===== src/rtl/lc3b_pipe_pkg.sv =====
// Shared LC-3b pipeline definitions.
//   PCMUX_*       redirect selector encodings driven by the MEM stage
//   XLEN_DEFAULT  native datapath width
//   fetch_entry_t one fetch-queue entry at native width: {npc, ir}
package lc3b_pipe_pkg;

  localparam logic [1:0] PCMUX_SEQ  = 2'd0;
  localparam logic [1:0] PCMUX_BR   = 2'd1;
  localparam logic [1:0] PCMUX_TRAP = 2'd2;
  localparam logic [1:0] PCMUX_RST  = 2'd3;

  localparam int XLEN_DEFAULT = 16;

  // npc sits in the upper half; the fetch queue packs its word the same way
  typedef struct packed {
    logic [XLEN_DEFAULT-1:0] npc;
    logic [XLEN_DEFAULT-1:0] ir;
  } fetch_entry_t;

endpackage


===== src/rtl/fetch_fifo.sv =====
// Synchronous FIFO for the fetch queue.
//   clk, rst_n   clock / async active-low reset
//   push_i       write wdata_i at the tail (ignored when full without a pop)
//   pop_i        advance the head (ignored when empty)
//   flush_i      drop all entries; wins over push/pop
//   wdata_i      write word
//   rdata_o      head word (undefined when empty)
//   full_o       count == DEPTH
//   empty_o      count == 0
//   count_o      occupancy, 0..DEPTH
module fetch_fifo #(
  parameter int DEPTH = 4,
  parameter int WIDTH = 32,
  localparam int AW = (DEPTH > 1) ? $clog2(DEPTH) : 1,
  localparam int CW = $clog2(DEPTH + 1)
) (
  input  logic             clk,
  input  logic             rst_n,
  input  logic             push_i,
  input  logic             pop_i,
  input  logic             flush_i,
  input  logic [WIDTH-1:0] wdata_i,
  output logic [WIDTH-1:0] rdata_o,
  output logic             full_o,
  output logic             empty_o,
  output logic [CW-1:0]    count_o
);

  logic [WIDTH-1:0] mem_q [DEPTH];
  logic [AW-1:0]    wptr_q, wptr_d;
  logic [AW-1:0]    rptr_q, rptr_d;
  logic [CW-1:0]    cnt_q, cnt_d;
  logic             do_push, do_pop;

  assign full_o  = (cnt_q == CW'(DEPTH));
  assign empty_o = (cnt_q == '0);
  assign count_o = cnt_q;
  assign rdata_o = mem_q[rptr_q];

  // A push into a full queue is only legal when the head leaves the same cycle.
  assign do_push = push_i & ~flush_i & (~full_o | pop_i);
  assign do_pop  = pop_i  & ~flush_i & ~empty_o;

  // DEPTH is a power of two, so pointers wrap by plain overflow.
  always_comb begin
    wptr_d = wptr_q;
    rptr_d = rptr_q;
    cnt_d  = cnt_q;
    if (flush_i) begin
      wptr_d = '0;
      rptr_d = '0;
      cnt_d  = '0;
    end else begin
      if (do_push) wptr_d = wptr_q + AW'(1);
      if (do_pop)  rptr_d = rptr_q + AW'(1);
      cnt_d = cnt_q + CW'(do_push) - CW'(do_pop);
    end
  end

  always_ff @(posedge clk or negedge rst_n) begin
    if (!rst_n) begin
      wptr_q <= '0;
      rptr_q <= '0;
      cnt_q  <= '0;
    end else begin
      wptr_q <= wptr_d;
      rptr_q <= rptr_d;
      cnt_q  <= cnt_d;
    end
  end

  // Storage needs no reset: an entry is only read after it has been written.
  always_ff @(posedge clk) begin
    if (do_push) mem_q[wptr_q] <= wdata_i;
  end

endmodule


===== src/rtl/fetch_queue_stage.sv =====
// Fetch stage with a DEPTH-entry {npc, ir} queue between I-mem and the DE latch.
//   clk, rst_n       clock / async active-low reset
//   imem_req/addr    one read per cycle at the current PC
//   imem_r, instr    I-mem ready and returned word for imem_addr
//   dep_stall        DE dependency stall
//   mem_stall        D-mem stall
//   br_stall         a valid branch is in flight downstream; hold the head
//   mem_pcmux        redirect select (SEQ/BR/TRAP/RST)
//   target_pc        taken-branch target
//   trap_pc          trap vector target
//   ld_de            DE latch load enable
//   de_v/npc/ir      queue head presented to DE, zeroed when not valid
module fetch_queue_stage
  import lc3b_pipe_pkg::*;
#(
  parameter int              XLEN     = XLEN_DEFAULT,
  parameter int              DEPTH    = 4,
  parameter logic [XLEN-1:0] RESET_PC = '0
) (
  input  logic            clk,
  input  logic            rst_n,
  output logic            imem_req,
  output logic [XLEN-1:0] imem_addr,
  input  logic            imem_r,
  input  logic [XLEN-1:0] instr,
  input  logic            dep_stall,
  input  logic            mem_stall,
  input  logic            br_stall,
  input  logic [1:0]      mem_pcmux,
  input  logic [XLEN-1:0] target_pc,
  input  logic [XLEN-1:0] trap_pc,
  output logic            ld_de,
  output logic            de_v,
  output logic [XLEN-1:0] de_npc,
  output logic [XLEN-1:0] de_ir
);

  localparam int CW = $clog2(DEPTH + 1);

  logic [XLEN-1:0]   pc_q, pc_d;
  logic [XLEN-1:0]   pc_plus2;
  logic              redirect, push, pop;
  logic [2*XLEN-1:0] q_wdata, q_rdata;
  logic              q_empty;
  logic              unused_full;
  logic [CW-1:0]     q_count;

  assign pc_plus2 = pc_q + XLEN'(2);   // wraps modulo 2^XLEN
  assign redirect = (mem_pcmux != PCMUX_SEQ);

  assign ld_de = ~(dep_stall | mem_stall);
  assign pop   = ld_de & ~q_empty & ~br_stall & ~redirect;

  // rst_n gates the request so nothing is issued while reset is held,
  // even though the queue already reads empty.
  assign imem_req = rst_n & ~br_stall & ~redirect & ((q_count < CW'(DEPTH)) | pop);
  assign push     = imem_req & imem_r;
  assign imem_addr = pc_q;

  // Redirect outranks the sequential advance; a dropped response leaves pc alone.
  always_comb begin
    pc_d = pc_q;
    if (redirect) begin
      unique case (mem_pcmux)
        PCMUX_BR:   pc_d = target_pc;
        PCMUX_TRAP: pc_d = trap_pc;
        default:    pc_d = RESET_PC;
      endcase
    end else if (push) begin
      pc_d = pc_plus2;
    end
  end

  always_ff @(posedge clk or negedge rst_n) begin
    if (!rst_n) pc_q <= RESET_PC;
    else        pc_q <= pc_d;
  end

  assign q_wdata = {pc_plus2, instr};

  fetch_fifo #(
    .DEPTH (DEPTH),
    .WIDTH (2*XLEN)
  ) u_fifo (
    .clk     (clk),
    .rst_n   (rst_n),
    .push_i  (push),
    .pop_i   (pop),
    .flush_i (redirect),
    .wdata_i (q_wdata),
    .rdata_o (q_rdata),
    .full_o  (unused_full),   // the request uses count so the pop bypass stays explicit
    .empty_o (q_empty),
    .count_o (q_count)
  );

  // No bypass: a word pushed this cycle is only visible from the next cycle.
  assign de_v   = ~q_empty & ~br_stall;
  assign de_npc = de_v ? q_rdata[2*XLEN-1:XLEN] : '0;
  assign de_ir  = de_v ? q_rdata[XLEN-1:0]      : '0;

endmodule


===== config.mk =====
export PLATFORM = asap7
export DESIGN_NAME = fetch_queue_stage
export DESIGN_NICKNAME = d
export VERILOG_FILES = /design/src/rtl/lc3b_pipe_pkg.sv /design/src/rtl/fetch_fifo.sv /design/src/rtl/fetch_queue_stage.sv
export SDC_FILE = /design/constraint.sdc
export NUM_CORES = 1
export LEC_CHECK = 0
export BUFFER_PORTS_ARGS = -buffer_cell BUFx2_ASAP7_75t_R
export CAP_MARGIN = 20
export CORE_UTILIZATION = 51
export CORNER = TC
export DETAILED_ROUTE_END_ITERATION = 8
export PLACE_DENSITY_LB_ADDON = 0.05
export REMOVE_ABC_BUFFERS = 1
export SYNTH_ARGS = -nofsm -noshare
export SYNTH_HDL_FRONTEND = slang
export SYNTH_SLANG_ARGS = --single-unit
export TNS_END_PERCENT = 50

===== constraint.sdc =====
# times in ps, capacitances in fF
create_clock -name clk -period 440 [get_ports clk]
set_input_delay 88 -clock clk [delete_from_list [all_inputs] [get_ports clk]]
set_output_delay 88 -clock clk [all_outputs]
set_load 2 [all_outputs]

==> flow_metrics.env, run 1 <==
export IMPL_fin_crit_sh_pct=96.8
export IMPL_power_mw=1.11
export IMPL_worst_pin_slew_ps=147
export IMPL_wl_per_cell_um=2.06
export IMPL_timing_hold_ws_ps=16.2
export IMPL_rows=53
export IMPL_p_sw_mw=0.248
export IMPL_outcome="finished, final reports clean"
export IMPL_syn_cell_area_um2=108
export IMPL_critical_path_top_delay_family="buffers and inverters"
export IMPL_die_w_um=16.6
export IMPL_grt_pass1_vias=7262
export IMPL_initial_core_util_pct=52.0
export IMPL_grt_pass1_wl_um=3540
export IMPL_clockBufferDepth=2
export IMPL_port_buffers=106
export IMPL_clkPwrFrac_pct=44.9
export IMPL_clkTransAtPathRegs_ps=16
export IMPL_max_vdd_ir_drop_uv=3310
export IMPL_cts_buffers=17
export IMPL_cp_slowest_cell="DFFASRHQNx1"
export IMPL_seq_area_frac_synth_pct=42.6
export IMPL_min_path_type="input port to async pin"
export IMPL_syn_area_per_cell_um2=0.128
export IMPL_clock_latency_ps=85
export IMPL_grt_max_degree=87
export IMPL_coreArea_um2=208
export IMPL_htree_num_levels=4
export IMPL_clock_sinks=151
export IMPL_overflow=0
export IMPL_worst_setup_path_type="flop to output pin"
export IMPL_postLayoutCoreUtil_pct=60.1
export IMPL_nets=1011
export IMPL_cp_max_fo=86
export IMPL_finalSetupTns_ps=0
export IMPL_cts_root_buf="BUFx4"
export IMPL_gp_congestion=0.557
export IMPL_finalSetupViolations=0
export IMPL_yosys_area_top_type="DFFHQNx1"
export IMPL_worst_slack_ps=13.9
export IMPL_layout_cells_non_filler=1072
export IMPL_area_growth_pct=15.5
export IMPL_placed_cell_area_um2=117
export IMPL_synthTopCellsByArea="DFFHQNx1, AO21x1, DFFASRHQNx1, OA211x2, NAND2x1"
export IMPL_ys_ff_latch=151
export IMPL_critPathLaunchType="flop"
export IMPL_place_inst=1040
export IMPL_skew_ps=6.22
export IMPL_p_leak_nw=119
export IMPL_path_cells="BUFx8 > NAND2x1 > OA211x2 > OA21x2 > BUFx2"
export IMPL_switching_share_pct=22.4
export IMPL_drc=0
export IMPL_hold_viol_final=0
export IMPL_stdcell_area_um2=125
export IMPL_rsz0062_at_grt="no"
export IMPL_track_usage_pct=9.81
export IMPL_cts_tree="built"
export IMPL_power_density_nw_per_um2=8890
export IMPL_endpoint_kind="output pin"
export IMPL_fmax_mhz=2350
export IMPL_crit_buf_inv=2
export IMPL_dieHeight_um=16.6
export IMPL_firstDrtPassIters=4
export IMPL_p_int_mw=0.862
export IMPL_async_flop_share_pct=15.2
export IMPL_vias=7643
export IMPL_fin_crit_ps=426
export IMPL_dieArea_um2=274
export IMPL_max_cap_viol_count=0
export IMPL_cpPeakStageDelay_ps=64
export IMPL_cp_arrival_ps=338
export IMPL_ios=107
export IMPL_seqPwrFrac_pct=41.6
export IMPL_drt_total_wl_um=2210
export IMPL_pre_cts_ws_ps=76.1
export IMPL_synthFlopType="DFFHQNx1"
export IMPL_dp_hpwl_um=1500
export IMPL_vias_per_cell=7.13
export IMPL_yosysTopAreaCellShare_pct=34.5
export IMPL_synth_warnings=1
export IMPL_final_antenna_net_count=0
export IMPL_slew_headroom_pct=54.0
export IMPL_comb_power_share_pct=13.4
export IMPL_diodes=0
export IMPL_dr_first_iter_drc_count=192
export IMPL_drv_slew=0
export IMPL_synth_cells=847
export IMPL_drive_gt1_share_pct=36.6
export IMPL_cp_required_ps=352
export IMPL_synth_distinct_cells=31
==> metal layers <==
layer / GRT usage (%) / vias to the layer above / wire length, µm
M4: 3.05 / 63 / 187
M7: 0 / - / 0
M3: 19.7 / 379 / 1080
M6: 0 / 0 / 0
M2: 22.5 / 4194 / 878
M5: 2.59 / 0 / 60
M1: - / 3007 / -
==> state kept, by name, summed over array words and instances, names as in the netlist <==
signal          cells
u_fifo.mem_q      128
u_fifo.count_o      3
imem_addr          16
u_fifo.rptr_q       2
u_fifo.wptr_q       2
==> cells in the mapped netlist (all sizes together), types with 4 or more instances <==
| library cell | number |
|---|---|
| DFFHQN | 128 |
| AO21 | 121 |
| NAND2 | 95 |
| INV | 90 |
| NOR2 | 84 |
| OA211 | 72 |
| BUF | 58 |
| OA21 | 58 |
| AND2 | 39 |
| DFFASRHQN | 23 |
| XNOR2 | 15 |
| AOI22 | 8 |
| OR2 | 8 |
| OR4 | 8 |
| OR3 | 6 |
| AND4 | 5 |
| AO221 | 5 |
| AO22 | 5 |
| AOI21 | 5 |
| OAI21 | 4 |
==> cell usage in the layout, fill, tap and decap left out, drive strengths merged <==
cell / n
BUF: 152
OA211: 72
OR4: 8
AO31: 1
DFFASRHQN: 23
AOI22: 8
OR5: 2
OA21: 58
MAJ: 1
AND3: 3
NOR2: 84
XNOR2: 15
INV: 93
AND2: 39
AOI21: 5
TIEHI: 23
AO22: 5
AO21: 121
OR3: 6
XOR2: 1
OR2: 8
DFFHQN: 128
FA: 1
AND4: 5
NAND2: 95
OAI21: 4
AO221: 5
==> area by class of cell <==
| cell class | instances | area, µm² |
|---|---|---|
| clock buffer | 28 | 6.93 |
| clock inverter | 3 | 0.262 |
| fill | 1117 | 83.0 |
| inverter | 90 | 3.94 |
| multi-input combinational | 547 | 54.0 |
| sequential | 151 | 46.0 |
| tap | 106 | 3.09 |
| tie | 23 | 1.01 |
| timing repair buffer | 124 | 9.61 |
==> cell families after synthesis <==
group,share of synthesized area (%)
fa+ha+maj,0.310
xor+xnor,2.39
compound gates,26.6
simple gates,20.5
other cells,0.0404
buf+inv,7.64
flops,42.6
==> final timing paths <==
path,cells after the start,startpoint,to,slack (ps)
max,5,u_fifo.rptr_q[0]$_DFFE_PN0P_,de_ir[10],14
min,2,rst_n,u_fifo.count_o[0]$_DFF_PN0_,16
min in group clk,2,trap_pc[0],imem_addr[0]$_DFFE_PN0P_,24
min reg2reg,1,u_fifo.mem_q[2][18]$_DFFE_PP_,u_fifo.mem_q[2][18]$_DFFE_PP_,53
max in group asynchronous,3,rst_n,imem_addr[4]$_DFFE_PN0P_,356
max reg2reg,5,imem_addr[1]$_DFFE_PN0P_,imem_addr[15]$_DFFE_PN0P_,73
==> power by group through the flow <==
| stage | registers [mW] | clock network [mW] | logic, mW |
|---|---|---|---|
| 2_1_floorplan | 0.472 | 0 | 0.118 |
| 3_3_place_gp | 0.474 | 0 | 0.147 |
| 5_1_grt | 0.464 | 0.517 | 0.156 |
| 6_report | 0.463 | 0.499 | 0.149 |
| 4_1_cts | 0.463 | 0.503 | 0.150 |
| 3_5_place_dp | 0.474 | 0 | 0.149 |
==> what timing repair did <==
item / CTS / global route
endpoints found under the hold margin: 3 / 0
hold buffers: 1 / 0
gates resized for setup: 0 / 5
endpoints found under the setup margin: 0 / 11
setup buffers: 0 / 0
Note: power is estimated with default switching activity, not from simulation.
==> run 2: changes to the inputs <==
--- a/config.mk
+++ b/config.mk
@@ -7,7 +7,7 @@
 export LEC_CHECK = 0
 export BUFFER_PORTS_ARGS = -buffer_cell BUFx2_ASAP7_75t_R
 export CAP_MARGIN = 20
-export CORE_UTILIZATION = 51
+export CORE_UTILIZATION = 45
 export CORNER = TC
 export DETAILED_ROUTE_END_ITERATION = 8
 export PLACE_DENSITY_LB_ADDON = 0.05
==> run 2 against run 1 <==
Effect of this change:
- the run now ends with negative setup slack unresolved
- clock skew up 0.22 ps
- via count decreased by 0.22%
- wire length grew 3.2%
- final area is 0.85% lower
- critical path type unchanged
- critical endpoint is now de_npc[6]
- largest cell class unchanged
- highest routed layer unchanged
==> flow_metrics.env, run 2 (synthesized netlist as in run 1, its figures left out) <==
export IMPL_dr_first_iter_drc_count=158
export IMPL_drv_slew=0
export IMPL_cts_tree="built"
export IMPL_firstDrtPassIters=3
export IMPL_outcome="complete, but fails checks"
export IMPL_finalSetupTns_ps=-400
export IMPL_wl_m3_um=1070
export IMPL_path_cells="BUFx12f > NAND2x1 > OA211x2 > OA21x2 > BUFx2"
export IMPL_worst_setup_path_type="flop to output pin"
export IMPL_largest_reg_flops=128
export IMPL_critical_path_top_delay_family="flip-flops"
export IMPL_power_density_nw_per_um2=8500
export IMPL_drive_gt1_share_pct=36.2
export IMPL_cpPeakStageDelay_ps=72
export IMPL_critPathLaunchType="flop"
export IMPL_hold_viol_final=0
export IMPL_skew_ps=6.44
export IMPL_power_mw=1.05
export IMPL_cts_root_buf="BUFx4"
export IMPL_cp_slowest_cell="DFFASRHQNx1"
export IMPL_clock_latency_ps=85
export IMPL_htree_num_levels=4
export IMPL_initial_core_util_pct=45.5
export IMPL_dieArea_um2=306
export IMPL_finalSetupViolations=14
export IMPL_violations="negative setup slack"
export IMPL_drt_total_wl_um=2280
export IMPL_vias_per_cell=7.06
export IMPL_final_cell_mix="DFFHQNx1, AO21x1, BUFx2, NAND2x1, INVx1"
export IMPL_p_leak_nw=117
export IMPL_cts_setup_buffers=0
export IMPL_grt_pass1_wl_um=3600
export IMPL_vias=7626
export IMPL_fin_crit_sh_pct=109
export IMPL_wl_per_cell_um=2.11
export IMPL_grt_pass1_vias=7209
export IMPL_track_usage_pct=9.18
export IMPL_dr_wl_m4_um=221
export IMPL_rsz0062_at_grt="no"
export IMPL_worst_slack_ps=-38.7
export IMPL_worstReg2RegStart="imem_addr[1]$_DFFE_PN0P_"
export IMPL_clockBufferDepth=2
export IMPL_regMostFlops="u_fifo.mem_q"
export IMPL_clock_sinks=151
export IMPL_die_w_um=17.5
export IMPL_coreArea_um2=238
export IMPL_drc=0
export IMPL_worst_pin_slew_ps=240
export IMPL_crit_buf_inv=2
export IMPL_final_common_cell="DFFHQNx1"
export IMPL_cts_buffers=17
export IMPL_final_antenna_net_count=0
export IMPL_postLayoutCoreUtil_pct=52.1
export IMPL_cp_required_ps=352
export IMPL_fillers=1294
export IMPL_fmax_mhz=2090
export IMPL_placed_cell_area_um2=117
export IMPL_timing_hold_ws_ps=17.8
export IMPL_dieHeight_um=17.5
export IMPL_slew_headroom_pct=25.1
export IMPL_reg2reg_slack_ps=76
export IMPL_rows=57
export IMPL_routed_top_layer="M5"
export IMPL_rr_worst_depth=5
export IMPL_dp_hpwl_um=1500
export IMPL_ios=107
export IMPL_endpoint_kind="output pin"
export IMPL_cp_max_fo=116
export IMPL_clkTransAtPathRegs_ps=18
export IMPL_r2r_end="imem_addr[15]$_DFFE_PN0P_"
export IMPL_area_growth_pct=14.5
export IMPL_fin_crit_ps=479
export IMPL_nets=1010
export IMPL_gp_congestion=0.543
export IMPL_max_cap_viol_count=0
export IMPL_cp_arrival_ps=391
export IMPL_min_path_type="input port to async pin"
export IMPL_stdcell_area_um2=124
export IMPL_port_buffers=106
export IMPL_overflow=0
export IMPL_max_vdd_ir_drop_uv=2600
export IMPL_grt_max_degree=117
export IMPL_wirelength_m2_um=936
export IMPL_diodes=0
## run 2: cell types whose count changed in the layout (fill, tap and decap cells not counted), moves of 2 or more
cell,delta
BUFx8,-3
BUFx6f,-2
INVx5,+3
BUFx2,+3
NAND2x1,+4
NAND2x2,-4
BUFx24,-2
## run 2: cell type report
class | count | area [µm²] | area share, %
Sequential cell | 151 | 46.0 | 37.2
Tap cell | 114 | 3.32 | 2.68
Timing Repair Buffer | 123 | 9.49 | 7.67
Tie cell | 23 | 1.01 | 0.812
Inverter | 90 | 3.94 | 3.18
Clock inverter | 6 | 0.525 | 0.424
Multi-Input combinational cell | 547 | 53.8 | 43.4
Clock buffer | 26 | 5.72 | 4.62
## run 2: worst register-to-register path, stage delays in order (launching register included)
cell	delay (ps)
DFFASRHQNx1	88
OR5x1	77
OR4x1	67
OR4x1	58
OA211x2	39
AO21x2	26
## run 2: routing by layer
layer	up-vias	GRT usage [%]
M1	3006	-
M2	4172	21.9
M3	390	18.0
M4	58	2.96
M5	0	2.04
M6	0	0
M7	-	0
## run 2: timing repair
| action | 4_1_cts | 5_1_grt |
|---|---|---|
| endpoints found under the setup margin | 0 | 3 |
| hold buffers | 1 | 0 |
| hold endpoints to repair | 2 | 0 |
| gates resized for setup | 0 | 1 |
## run 2: report_power, final
group / leakage (nW) / switching [mW] / internal [mW]
Sequential: 31.6 / 0.0272 / 0.435
Combinational: 76.0 / 0.0603 / 0.0876
Clock: 9.26 / 0.163 / 0.279
## run 2: metrics by stage
stage | setup slack, ps | instances
global placement | 68.3 | 1047
CTS | 19.8 | 1080
finish | -38.7 | 1080
detailed placement | 64.0 | 1047
floorplan | -224 | 811
global route | 6.89 | 1080
## run 2: worst max path at each step
stage | from | endpoint | depth (start not counted)
after floorplan | u_fifo.rptr_q[0]$_DFFE_PN0P_ | de_ir[0] | 2
after global placement | mem_pcmux[0] | u_fifo.mem_q[3][11]$_DFFE_PP_ | 6
after detailed placement | mem_pcmux[0] | u_fifo.mem_q[3][11]$_DFFE_PP_ | 6
after CTS | u_fifo.rptr_q[0]$_DFFE_PN0P_ | de_npc[8] | 5
after global routing | u_fifo.rptr_q[0]$_DFFE_PN0P_ | de_ir[0] | 5
final | u_fifo.rptr_q[0]$_DFFE_PN0P_ | de_npc[6] | 5
